[config.mk]
export PLATFORM = ihp-sg13g2
export DESIGN_NAME = aux_uart_boot_loader
export DESIGN_NICKNAME = d
export VERILOG_FILES = /design/src/rtl/aux_boot_pkg.sv /design/src/rtl/aux_uart_rx.sv /design/src/rtl/aux_uart_boot_loader.sv
export SDC_FILE = /design/constraint.sdc
export NUM_CORES = 1
export LEC_CHECK = 0
export CAP_MARGIN = 20
export CORE_ASPECT_RATIO = 0.6
export CORE_MARGIN = 22
export CORE_UTILIZATION = 55
export CTS_CLUSTER_DIAMETER = 60
export DETAILED_ROUTE_END_ITERATION = 7
export DONT_BUFFER_PORTS = 1
export PLACE_DENSITY = 0.77
export SETUP_SLACK_MARGIN = 0.2
export SYNTH_ARGS = -nofsm -noshare
export SYNTH_HDL_FRONTEND = slang
export SYNTH_SLANG_ARGS = --single-unit
[constraint.sdc]
create_clock -name clk -period 1.6 [get_ports clk]
set_input_delay 0.08 -clock clk [delete_from_list [all_inputs] [get_ports clk]]
set_output_delay 0.08 -clock clk [all_outputs]
set_load 0.01 [all_outputs]
[src/rtl/aux_boot_pkg.sv]
// Shared types and constants for the auxiliary UART boot loader.
// BOOT_CHECKSUM_EN adds the trailing checksum word state.
package aux_boot_pkg;

    localparam int CLKS_PER_BIT_DEFAULT = 50000000 / 115200;
    localparam int LEN_WIDTH            = 32;

    typedef enum logic [2:0] {
        ST_INIT,
        ST_LEN,
        ST_DATA,
`ifdef BOOT_CHECKSUM_EN
        ST_CSUM,
`endif
        ST_DONE,
        ST_ERROR
    } boot_state_t;

    typedef enum logic [1:0] {
        RX_IDLE,
        RX_START,
        RX_DATA,
        RX_STOP
    } rx_state_t;

endpackage

[src/rtl/aux_uart_rx.sv]
// 8N1 UART receiver: 2-flop synchronizer, start-bit glitch rejection,
// centre sampling, one-cycle byte_valid / frame_err pulses.
module aux_uart_rx
    import aux_boot_pkg::*;
#(
    parameter int CLKS_PER_BIT = CLKS_PER_BIT_DEFAULT
) (
    input  logic       clk_i,
    input  logic       rst_ni,
    input  logic       rx_i,
    output logic [7:0] byte_data_o,
    output logic       byte_valid_o,
    output logic       frame_err_o
);

    localparam int CNT_W = $clog2(CLKS_PER_BIT + 1);
    localparam logic [CNT_W-1:0] HALF_M1 = CNT_W'(CLKS_PER_BIT / 2 - 1);
    localparam logic [CNT_W-1:0] FULL_M1 = CNT_W'(CLKS_PER_BIT - 1);

    logic [1:0]       sync_q;
    logic             prev_q;
    rx_state_t        state_q;
    logic [CNT_W-1:0] cnt_q;
    logic [2:0]       bit_q;
    logic [7:0]       shift_q;
    logic             valid_q;
    logic             ferr_q;
    logic             rx_s;

    assign rx_s = sync_q[1];

    always_ff @(posedge clk_i or negedge rst_ni) begin
        if (!rst_ni) begin
            sync_q  <= '1;
            prev_q  <= 1'b1;
            state_q <= RX_IDLE;
            cnt_q   <= '0;
            bit_q   <= '0;
            shift_q <= '0;
            valid_q <= 1'b0;
            ferr_q  <= 1'b0;
        end else begin
            sync_q  <= {sync_q[0], rx_i};
            prev_q  <= rx_s;
            valid_q <= 1'b0;
            ferr_q  <= 1'b0;
            case (state_q)
                RX_IDLE: begin
                    cnt_q <= '0;
                    if (prev_q && !rx_s) state_q <= RX_START;
                end
                RX_START: begin
                    // Line back high at mid start bit means a glitch, not a frame.
                    if (cnt_q == HALF_M1) begin
                        cnt_q   <= '0;
                        bit_q   <= '0;
                        state_q <= rx_s ? RX_IDLE : RX_DATA;
                    end else begin
                        cnt_q <= cnt_q + CNT_W'(1);
                    end
                end
                RX_DATA: begin
                    if (cnt_q == FULL_M1) begin
                        cnt_q   <= '0;
                        shift_q <= {rx_s, shift_q[7:1]};
                        bit_q   <= bit_q + 3'd1;
                        if (bit_q == 3'd7) state_q <= RX_STOP;
                    end else begin
                        cnt_q <= cnt_q + CNT_W'(1);
                    end
                end
                RX_STOP: begin
                    if (cnt_q == FULL_M1) begin
                        cnt_q   <= '0;
                        state_q <= RX_IDLE;
                        if (rx_s) valid_q <= 1'b1;
                        else      ferr_q  <= 1'b1;
                    end else begin
                        cnt_q <= cnt_q + CNT_W'(1);
                    end
                end
                default: state_q <= RX_IDLE;
            endcase
        end
    end

    assign byte_data_o  = shift_q;
    assign byte_valid_o = valid_q;
    assign frame_err_o  = ferr_q;

endmodule

[src/rtl/aux_uart_boot_loader.sv]
// Loads a length-prefixed program image from the aux UART into RAM and holds
// the CPU in reset until done. BOOT_CHECKSUM_EN enables the trailing checksum.
module aux_uart_boot_loader
    import aux_boot_pkg::*;
#(
    parameter int CLK_FREQUENCY = 50000000,
    parameter int BAUD_RATE     = 115200,
    parameter int ADDR_WIDTH    = 12
) (
    input  logic                  clk,
    input  logic                  resetb,
    input  logic                  uart_rx,
    input  logic                  boot_enable,
    output logic                  mem_we,
    output logic [ADDR_WIDTH-1:0] mem_waddr,
    output logic [31:0]           mem_wdata,
    output logic                  cpu_resetb,
    output logic                  boot_busy,
    output logic                  boot_done,
    output logic                  boot_error
);

    localparam logic [LEN_WIDTH:0] MAX_WORDS = (LEN_WIDTH + 1)'(1) << ADDR_WIDTH;
`ifdef BOOT_CHECKSUM_EN
    localparam boot_state_t ST_AFTER_DATA = ST_CSUM;
`else
    localparam boot_state_t ST_AFTER_DATA = ST_DONE;
`endif

    logic [7:0]            rx_byte;
    logic                  rx_valid;
    logic                  rx_ferr;

    boot_state_t           state_q;
    logic [LEN_WIDTH-9:0]  shift_q;
    logic [1:0]            byte_cnt_q;
    logic [ADDR_WIDTH:0]   len_q;
    logic [ADDR_WIDTH:0]   wr_cnt_q;
    logic [ADDR_WIDTH-1:0] waddr_q;
    logic [31:0]           wdata_q;
    logic                  we_q;
    logic                  cpu_resetb_q;
    logic                  busy_q;
    logic                  done_q;
    logic                  error_q;
`ifdef BOOT_CHECKSUM_EN
    logic [31:0]           sum_q;
`endif
    logic [LEN_WIDTH-1:0]  word_d;

    aux_uart_rx #(
        .CLKS_PER_BIT(CLK_FREQUENCY / BAUD_RATE)
    ) u_rx (
        .clk_i       (clk),
        .rst_ni      (resetb),
        .rx_i        (uart_rx),
        .byte_data_o (rx_byte),
        .byte_valid_o(rx_valid),
        .frame_err_o (rx_ferr)
    );

    // Little-endian: the newest byte lands in the top lane.
    assign word_d = {rx_byte, shift_q};

    always_ff @(posedge clk or negedge resetb) begin
        if (!resetb) begin
            state_q      <= ST_INIT;
            shift_q      <= '0;
            byte_cnt_q   <= '0;
            len_q        <= '0;
            wr_cnt_q     <= '0;
            waddr_q      <= '0;
            wdata_q      <= '0;
            we_q         <= 1'b0;
            cpu_resetb_q <= 1'b0;
            busy_q       <= 1'b0;
            done_q       <= 1'b0;
            error_q      <= 1'b0;
`ifdef BOOT_CHECKSUM_EN
            sum_q        <= '0;
`endif
        end else begin
            we_q         <= 1'b0;
            busy_q       <= !(state_q inside {ST_INIT, ST_DONE, ST_ERROR});
            done_q       <= (state_q == ST_DONE);
            error_q      <= (state_q == ST_ERROR);
            cpu_resetb_q <= (state_q == ST_DONE);
`ifdef BOOT_CHECKSUM_EN
            if (we_q) sum_q <= sum_q + wdata_q;
`endif
            case (state_q)
                ST_INIT: state_q <= boot_enable ? ST_LEN : ST_DONE;
                ST_LEN: begin
                    if (rx_ferr) begin
                        state_q <= ST_ERROR;
                    end else if (rx_valid) begin
                        shift_q    <= word_d[LEN_WIDTH-1:8];
                        byte_cnt_q <= byte_cnt_q + 2'd1;
                        if (byte_cnt_q == 2'd3) begin
                            if ({1'b0, word_d} > MAX_WORDS) begin
                                state_q <= ST_ERROR;
                            end else if (word_d == '0) begin
                                state_q <= ST_AFTER_DATA;
                            end else begin
                                len_q   <= word_d[ADDR_WIDTH:0];
                                state_q <= ST_DATA;
                            end
                        end
                    end
                end
                ST_DATA: begin
                    if (rx_ferr) begin
                        state_q <= ST_ERROR;
                    end else if (we_q) begin
                        // Address advances only between words so it never wraps after the last.
                        wr_cnt_q <= wr_cnt_q + (ADDR_WIDTH + 1)'(1);
                        if (wr_cnt_q + (ADDR_WIDTH + 1)'(1) == len_q) state_q <= ST_AFTER_DATA;
                        else waddr_q <= waddr_q + ADDR_WIDTH'(1);
                    end else if (rx_valid) begin
                        shift_q    <= word_d[LEN_WIDTH-1:8];
                        byte_cnt_q <= byte_cnt_q + 2'd1;
                        if (byte_cnt_q == 2'd3) begin
                            we_q    <= 1'b1;
                            wdata_q <= word_d;
                        end
                    end
                end
`ifdef BOOT_CHECKSUM_EN
                ST_CSUM: begin
                    if (rx_ferr) begin
                        state_q <= ST_ERROR;
                    end else if (rx_valid) begin
                        shift_q    <= word_d[LEN_WIDTH-1:8];
                        byte_cnt_q <= byte_cnt_q + 2'd1;
                        if (byte_cnt_q == 2'd3) state_q <= (word_d == sum_q) ? ST_DONE : ST_ERROR;
                    end
                end
`endif
                default: state_q <= state_q;
            endcase
        end
    end

    assign mem_we     = we_q;
    assign mem_waddr  = waddr_q;
    assign mem_wdata  = wdata_q;
    assign cpu_resetb = cpu_resetb_q;
    assign boot_busy  = busy_q;
    assign boot_done  = done_q;
    assign boot_error = error_q;

endmodule

==> results.txt, run 1 <==
number of vias after detailed routing: 3928
standby leakage power: 497 nW
final count of negative-setup-slack endpoints: 0
fraction of final layout cells sized beyond drive strength 1: 0.193
unrepaired setup endpoints after global routing: true
actual slew at the worst max-slew pin: 252 ps
Critical Path Sink Type: register
Post-Synthesis Net Count: 493
sort of element at the start of the critical path: register
non-filler cells in the finished layout: 591
clock transition at the register clock pins on the worst setup and hold paths after CTS: 20 ps
initial standard-cell utilization of the core: 0.562
Die H: 152 um
antenna violations before repair: 0
fraction of power spent switching nets: 0.153
largest net degree at the start of global routing: 131
P&R area growth vs syn: 20.9%
Congestion Overflow GR: 0
Row Count: 28
final weighted congestion in routability-driven placement: 0.517
outcome: complete, but fails checks
power density of the placed cells: 688 mW/mm2
Synth Register Bits: 130
portion of total power attributed to combinational logic: 0.025
worst-skew pair later-pin latency: 360 ps
Max Transition Viols Final: 0
data required time at the worst endpoint: 1830 ps
Final Hold Vio Count: 0
H-tree depth: 5
Mapped Avg Cell Area: 21.8 um2
instance count after placement with tap cells included: 503
routed length on Metal3: 8.54 mm
amount of wire on Metal4 after detailed routing: 430 um
io pins: 53
nets@finish: 595
well tap count: 0
most frequent cells in the layout: 120 x dfrbpq_1, 78 x mux2_1, 47 x buf_1, 42 x buf_8, 33 x xnor2_1
clock buffers created by TritonCTS: 49
DRC violation count after routing: 0
antenna viol nets, final: 0
max-fanout violation count: 4
clock tree from TritonCTS: done
length of the first detailed-routing pass in iterations: 4
global-route wire length before repair: 27.7 mm
mapped cell area: 0.0107 mm2
Sequential Power Share: 0.511
total track usage: 0.0691
distinct cell type count of the synthesized netlist: 28
HPWL after detailed placement: 12.0 mm
Max transition margin: 0.899
final worst path period share: 0.928
internal power consumption: 7.52 mW
switching power: 1.36 mW
CTS Buffer Depth: 3
biggest fanout along the worst timing path: 7
worst setup skew after layout: 6.23 ps
sequential share of the synthesized area: 0.597
clock network fraction of design power: 0.464
Worst EP arrival: 1720 ps
length of routed wiring on Metal2: 8.76 mm
via count of the first global-routing pass: 4099
via density per instance: 6.65
clock root buffer master: buf_8
maximum clock frequency: 0.673 GHz
Syn Inst Count: 489
max-capacitance violation count: 0
commonest non-fill, non-tap cell in the layout: dfrbpq_1
Syn. warnings: 1
floorplan die area: 0.0340 mm2
setup total negative slack: 0 ps
violation count after the first detailed-routing iteration: 179
total clock sinks: 130
final routed wire length divided by cell count: 30.0 um
buffers added on ports: 0
worst hold path type: in2reg
Die X-Extent: 224 um
maximum VDD drop: 10.9 mV
post-layout min period: 1490 ps
failing checks: fanout limit
area inside the core boundary: 0.0190 mm2
number of diodes added for antenna fixing: 0
final wirelength: 17.7 mm
type of the setup path with the least slack: reg2reg
## state kept, by name (all words and copies together) (netlist names), 2 cells and up
name / count
u_rx.byte_data_o: 8
shift_q: 24
u_rx.sync_q: 2
byte_cnt_q: 2
state_q: 3
len_q: 13
u_rx.bit_q: 3
mem_waddr: 12
u_rx.state_q: 2
wr_cnt_q: 13
u_rx.cnt_q: 9
mem_wdata: 32
## cell families (layout without fill, tap and decap cells)
| logic type | count (synthesis) | count (layout) | synth area share |
|---|---|---|---|
| AO/OA/AOI/OAI | 35 | 35 | 0.0308 |
| XOR/XNOR | 49 | 49 | 0.0666 |
| buffers and inverters | 47 | 149 | 0.0401 |
| flip-flops | 130 | 130 | 0.597 |
| multiplexers | 79 | 79 | 0.134 |
| AND/OR/NAND/NOR | 149 | 149 | 0.131 |
## area by class of cell
type	count	area, um2
Inverter	21	114
Fill cell	786	6100
Clock inverter	2	10.9
Timing Repair Buffer	77	891
Multi-Input combinational cell	312	4000
Clock buffer	49	1500
Sequential cell	130	6390
## final timing paths
kind	from	to	slack [ps]	cells past startpoint
worst max-delay path	wr_cnt_q[2]$_DFFE_PN0P_	mem_waddr[7]$_DFFE_PN0P_	110	9
worst min-delay path	uart_rx	u_rx.sync_q[0]$_DFF_PN1_	130	2
worst max register to register	wr_cnt_q[2]$_DFFE_PN0P_	mem_waddr[7]$_DFFE_PN0P_	110	9
worst min register to register	u_rx.sync_q[0]$_DFF_PN1_	u_rx.sync_q[1]$_DFF_PN1_	190	0
max in group asynchronous	resetb	u_rx.byte_valid_o$_DFF_PN0_	1010	3
min in group asynchronous	resetb	byte_cnt_q[0]$_DFFE_PN0P_	420	2
## synth_stat cells, drive strengths merged
cell    number  area (um2)
mux2        79        1430
nor3        19         216
nor2        31         232
a21o         1        12.7
xnor2       33         479
nand2b      10        90.7
nand3b       2        25.4
nor2b        2        18.1
nand4       10         109
nand3       19         172
xor2        16         232
and4         3        43.5
or2          2        18.1
a22oi        4        43.4
buf         26         314
a21oi       10        90.7
nor4        18         229
dfrbpq     130        6370
and2         5        45.4
o21ai       20         181
inv         21         114
nand2       28         203
## power groups by stage
stage	logic (mW)	clock network [mW]	registers, mW
2_1_floorplan	0.160	0	4.53
3_3_place_gp	0.152	0	4.56
3_5_place_dp	0.159	0	4.56
4_1_cts	0.163	4.15	4.53
5_1_grt	0.251	4.30	4.54
6_report	0.223	4.12	4.53
## worst max-delay path, cell delays in order, from the launching register on
cell and delay (ps):
dfrbpq_2 180, and4_2 220, nand4_1 160, nand2_1 70, nand4_1 160, nor4_2 190
buf_2 140, buf_8 100, nor4_2 40, xor2_1 100
## per-stage QoR
stage               instance area (um2)  power, mW  setup slack [ps]  hold slack, ps  utilization
finish                            12900       8.88               115             128        0.679
global route                      12900       9.09             -18.3             108        0.679
CTS                               12600       8.84               126            -127        0.661
detailed placement                10700       4.72             -61.7             134        0.564
global placement                  10700       4.71              14.9             137        0.564
floorplan                         10700       4.69               181             131            -
## layer usage
metal	global-route usage	share of wire	up-vias
Metal5	0	0	-
Metal4	0.00116	0.024	0
Metal3	0.122	0.48	95
Metal2	0.157	0.49	1819
Metal1	-	-	2014
## timing repair
item                                    4_1_cts  5_1_grt
endpoints found under the setup margin       58       79
pin swaps                                    14       23
resized for setup                            26       18
endpoints found under the hold margin       100       59
setup buffers                                18       13
hold buffers                                  2        4
(Power assumes the default switching activity.)
==> run 2, diff against run 1 <==
--- a/config.mk
+++ b/config.mk
@@ -12,6 +12,7 @@
 export CTS_CLUSTER_DIAMETER = 60
 export DETAILED_ROUTE_END_ITERATION = 7
 export DONT_BUFFER_PORTS = 1
+export GPL_TIMING_DRIVEN = 0
 export PLACE_DENSITY = 0.77
 export SETUP_SLACK_MARGIN = 0.2
 export SYNTH_ARGS = -nofsm -noshare
==> constraint.sdc (replaced) <==
create_clock -name clk -period 1.31 [get_ports clk]
set_input_delay 0.0655 -clock clk [delete_from_list [all_inputs] [get_ports clk]]
set_output_delay 0.0655 -clock clk [all_outputs]
set_load 0.01 [all_outputs]
==> results.txt, run 2 (synthesis gave the netlist of run 1 again) <==
outcome: complete, but fails checks
failing checks: hold timing, fanout limit, setup timing
clock transition at the register clock pins on the worst setup and hold paths after CTS: 30 ps
DRC violation count after routing: 0
CTS Buffer Depth: 3
post-layout min period: 1700 ps
clock root buffer master: buf_8
antenna viol nets, final: 0
number of vias after detailed routing: 4377
area inside the core boundary: 0.0190 mm2
clock buffers created by TritonCTS: 49
well tap count: 0
antenna violations before repair: 0
Die X-Extent: 224 um
worst-skew pair later-pin latency: 370 ps
Setup crit start: wr_cnt_q[0]$_DFFE_PN0P_
final wirelength: 22.9 mm
most frequent cells in the layout: 110 x dfrbpq_1, 79 x mux2_1, 64 x buf_8, 64 x buf_1, 45 x buf_16
total clock sinks: 130
Worst EP arrival: 1920 ps
H-tree depth: 5
flip-flop count of the largest register after layout: 32
Max Transition Viols Final: 0
worst-case hold slack: -178 ps
critical register-to-register path startpoint: wr_cnt_q[0]$_DFFE_PN0P_
biggest fanout along the worst timing path: 8
final count of negative-setup-slack endpoints: 30
max-fanout violation count: 2
final weighted congestion in routability-driven placement: 0.516
floorplan die area: 0.0340 mm2
buffers added on ports: 0
total track usage: 0.0817
data required time at the worst endpoint: 1530 ps
nets@finish: 666
initial standard-cell utilization of the core: 0.562
io pins: 53
post-layout power: 11.2 mW
Congestion Overflow GR: 0
maximum VDD drop: 7.61 mV
sort of element at the start of the critical path: register
length of the first detailed-routing pass in iterations: 4
Final Hold Vio Count: 127
commonest non-fill, non-tap cell in the layout: dfrbpq_1
worst setup skew after layout: 11.4 ps
reg-to-reg slack, setup: -390 ps
Max transition margin: 0.899
P&R area growth vs syn: 40.6%
setup total negative slack: -6910 ps
setup slack after layout: -391 ps
Row Count: 28
final routed wire length divided by cell count: 34.5 um
unrepaired setup endpoints after global routing: true
violation count after the first detailed-routing iteration: 315
power density of the placed cells: 744 mW/mm2
clock tree from TritonCTS: done
standby leakage power: 431 nW
via count of the first global-routing pass: 4465
worst hold path type: in2async
type of the setup path with the least slack: reg2reg
via density per instance: 6.60
maximum clock frequency: 0.588 GHz
actual slew at the worst max-slew pin: 252 ps
worst-case reg-to-reg path depth: 13
HPWL after detailed placement: 11.9 mm
global-route wire length before repair: 32.0 mm
max-capacitance violation count: 0
Critical Path Sink Type: register
endpoint of the worst register-to-register path: mem_waddr[3]$_DFFE_PN0P_
fraction of final layout cells sized beyond drive strength 1: 0.330
Die H: 152 um
largest net degree at the start of global routing: 131
number of diodes added for antenna fixing: 0
final worst path period share: 1.30
run 2: cell types whose count changed in the layout (fill, tap and decap cells not counted), sizes merged:
cell / before / now
buf: 123 / 195
run 2: routing by layer:
layer   track usage  vias up  part of all wire  routed length, um
Metal3        0.132       95              0.43               9920
Metal4      0.00142        2             0.024                545
Metal5            0        -           0.00013                  3
Metal2        0.202     2131              0.54              12400
Metal1            -     2149                 -                  -
run 2: how the worst max path moves through the flow:
stage,end,slack [ps],cells after the start
global placement,mem_waddr[7]$_DFFE_PN0P_,-420,9
finish,mem_waddr[3]$_DFFE_PN0P_,-390,13
detailed placement,mem_waddr[3]$_DFFE_PN0P_,-890,11
global route,mem_waddr[3]$_DFFE_PN0P_,-440,13
CTS,mem_waddr[3]$_DFFE_PN0P_,-360,13
floorplan,mem_waddr[7]$_DFFE_PN0P_,-110,10
run 2: cell type report:
cell class | count | area [um2]
Clock buffer | 50 | 1510
Sequential cell | 130 | 6400
Timing Repair Buffer | 122 | 2170
Fill cell | 599 | 4000
Multi-Input combinational cell | 312 | 4170
Inverter | 21 | 132
Clock inverter | 2 | 10.9
Buffer | 26 | 606
run 2: worst max-delay path, stage by stage (launching register included):
cell and delay, ps:
dfrbpq_2 190, buf_8 70, and4_1 160, buf_8 90, nand4_1 110, buf_4 120
nand2b_1 80, o21ai_1 140, nor4_2 70, buf_2 110, buf_8 90, buf_16 80
nor4_2 120, xnor2_1 140
run 2: per-stage QoR:
step	instance area [um2]	util	cells	setup WS [ps]
after global routing	15000	0.790	663	-438
after detailed placement	11000	0.576	502	-888
after global placement	10900	0.572	489	-422
final	15000	0.790	663	-391
after floorplan	10900	-	489	-109
after CTS	14100	0.742	622	-363
run 2: power by group:
group | internal, mW | total [mW] | switching (mW)
clock | 3.63 | 5.16 | 1.53
sequential | 5.47 | 5.51 | 0.0419
combinational | 0.235 | 0.494 | 0.259
total | 9.33 | 11.2 | 1.83
run 2: timing repair:
item	CTS	global route
hold buffers	2	3
endpoints found under the setup margin	116	122
hold endpoints to repair	122	36
setup buffers	66	38
pin swaps	44	40
resized for setup	128	65
==> run 3, diff against run 2 <==
==> constraint.sdc (replaced) <==
create_clock -name clk -period 1.31 [get_ports clk]
set_input_delay 0.0655 -clock clk [delete_from_list [all_inputs] [get_ports clk]]
set_output_delay 0.0655 -clock clk [all_outputs]
set_load 0.02 [all_outputs]
==> results.txt, run 3 (synthesis gave the netlist of run 1 again) <==
power density of the placed cells: 754 mW/mm2
final weighted congestion in routability-driven placement: 0.515
maximum VDD drop: 12.1 mV
total clock sinks: 130
antenna viol nets, final: 0
clock buffers created by TritonCTS: 49
unrepaired setup endpoints after global routing: true
worst slack after detailed placement: -851 ps
final routed wire length divided by cell count: 35.2 um
final worst path period share: 1.33
Worst EP arrival: 1980 ps
buffers added on ports: 0
data required time at the worst endpoint: 1550 ps
max-capacitance violation count: 0
total track usage: 0.0847
utilization of the core after routing: 0.784
number of vias after detailed routing: 4484
initial standard-cell utilization of the core: 0.562
nets@finish: 670
actual slew at the worst max-slew pin: 374 ps
worst-case hold slack: -179 ps
Die X-Extent: 224 um
most frequent cells in the layout: 109 x dfrbpq_1, 79 x mux2_1, 69 x buf_1, 66 x buf_8, 41 x buf_16
violation count after the first detailed-routing iteration: 406
largest net degree at the start of global routing: 131
DRC violation count after routing: 0
Die H: 152 um
final count of negative-setup-slack endpoints: 77
Final Hold Vio Count: 106
HPWL after detailed placement: 11.8 mm
Setup crit start: wr_cnt_q[0]$_DFFE_PN0P_
via density per instance: 6.72
clock tree from TritonCTS: done
io pins: 53
Critical Path Sink Type: register
antenna violations before repair: 0
critical register-to-register path startpoint: wr_cnt_q[0]$_DFFE_PN0P_
area inside the core boundary: 0.0190 mm2
biggest fanout along the worst timing path: 8
Row Count: 28
failing checks: hold timing, fanout limit, setup timing
Max Transition Viols Final: 0
sequential cell area in the final layout: 0.00641 mm2
clock transition at the register clock pins on the worst setup and hold paths after CTS: 30 ps
Congestion Overflow GR: 0
number of diodes added for antenna fixing: 0
max-fanout violation count: 3
final wirelength: 23.5 mm
fraction of final layout cells sized beyond drive strength 1: 0.319
Max transition margin: 0.851
standby leakage power: 434 nW
worst hold path type: in2async
post-layout min period: 1740 ps
H-tree depth: 5
maximum clock frequency: 0.573 GHz
via count of the first global-routing pass: 4580
commonest non-fill, non-tap cell in the layout: dfrbpq_1
well tap count: 0
flip-flop count of the largest register after layout: 32
non-filler cells in the finished layout: 667
floorplan die area: 0.0340 mm2
sort of element at the start of the critical path: register
total area of multi-input combinational cells: 0.00415 mm2
length of the first detailed-routing pass in iterations: 5
type of the setup path with the least slack: reg2reg
instance count after placement with tap cells included: 502
P&R area growth vs syn: 39.7%
worst setup skew after layout: 11.5 ps
global-route wire length before repair: 33.0 mm
worst-skew pair later-pin latency: 370 ps
cell area after layout: 0.0149 mm2
setup total negative slack: -9670 ps
number of filler instances in the final layout: 606
outcome: complete, but fails checks
standard cell area after detailed placement: 0.0110 mm2
setup slack after layout: -434 ps
clock root buffer master: buf_8
CTS Buffer Depth: 3
## run 3: changes by cell type in the layout (fill, tap and decap cells not counted), moves of 2 or more
cell / change
buf_1: +5
buf_16: -4
buf_8: +2
nand2_1: +2
nand2_2: -2
nor3_1: +2
nor3_2: -2
## run 3: timing repair
item                                    in CTS  in global routing
hold endpoints to repair                   109                 11
gates resized for setup                    117                 72
pin swaps                                   37                 44
endpoints found under the setup margin     112                120
hold buffers                                 2                  2
setup buffers                               75                 34
## run 3: metrics by stage
stage          total power [mW]  hold WS, ps
2_1_floorplan              5.75          116
3_3_place_gp               5.79          119
3_5_place_dp               5.80          120
4_1_cts                    11.0         -150
5_1_grt                    11.5         -108
6_report                   11.2         -179
## run 3: per-layer routing
layer / vias to the layer above / GRT usage / part of all wire / wire length (um)
Metal1: 2154 / - / - / -
Metal2: 2195 / 0.203 / 0.53 / 12500
Metal3: 128 / 0.138 / 0.43 / 10200
Metal4: 7 / 0.00465 / 0.033 / 779
Metal5: - / 0 / 0.0023 / 54
## run 3: cell type report
| type | count | area share |
|---|---|---|
| plain buffers | 26 | 0.0418 |
| clock buffers | 50 | 0.101 |
| clock inverters | 2 | 0.000730 |
| inverters | 21 | 0.00876 |
| multi-input cells | 312 | 0.279 |
| flip-flops and latches | 130 | 0.430 |
| repair buffers | 126 | 0.139 |
## run 3: power breakdown
group	switching, mW	internal (mW)	total, mW
Combinational	0.264	0.285	0.548
Sequential	0.0440	5.47	5.52
Clock	1.54	3.63	5.17
## run 3: worst max-delay path: stages (launching register included)
cell      delay, ps
dfrbpq_2        200
buf_8            70
and4_1          150
buf_8            90
buf_1            70
nand4_1         150
mux2_1          170
nand2b_2        130
nor4_2          150
buf_2           140
buf_8            90
buf_16           70
nor4_2           30
xor2_1          100
## run 3: final timing paths
path	endpoint	slack (ps)	cells past startpoint
setup reg to reg	mem_waddr[7]$_DFFE_PN0P_	-430	13
setup / recovery	mem_waddr[7]$_DFFE_PN0P_	-430	13
hold / removal	len_q[11]$_DFFE_PN0P_	-180	0
max in group asynchronous	u_rx.byte_valid_o$_DFF_PN0_	760	1
hold reg to reg	u_rx.sync_q[1]$_DFF_PN1_	190	0
min in group clk	u_rx.sync_q[0]$_DFF_PN1_	110	2
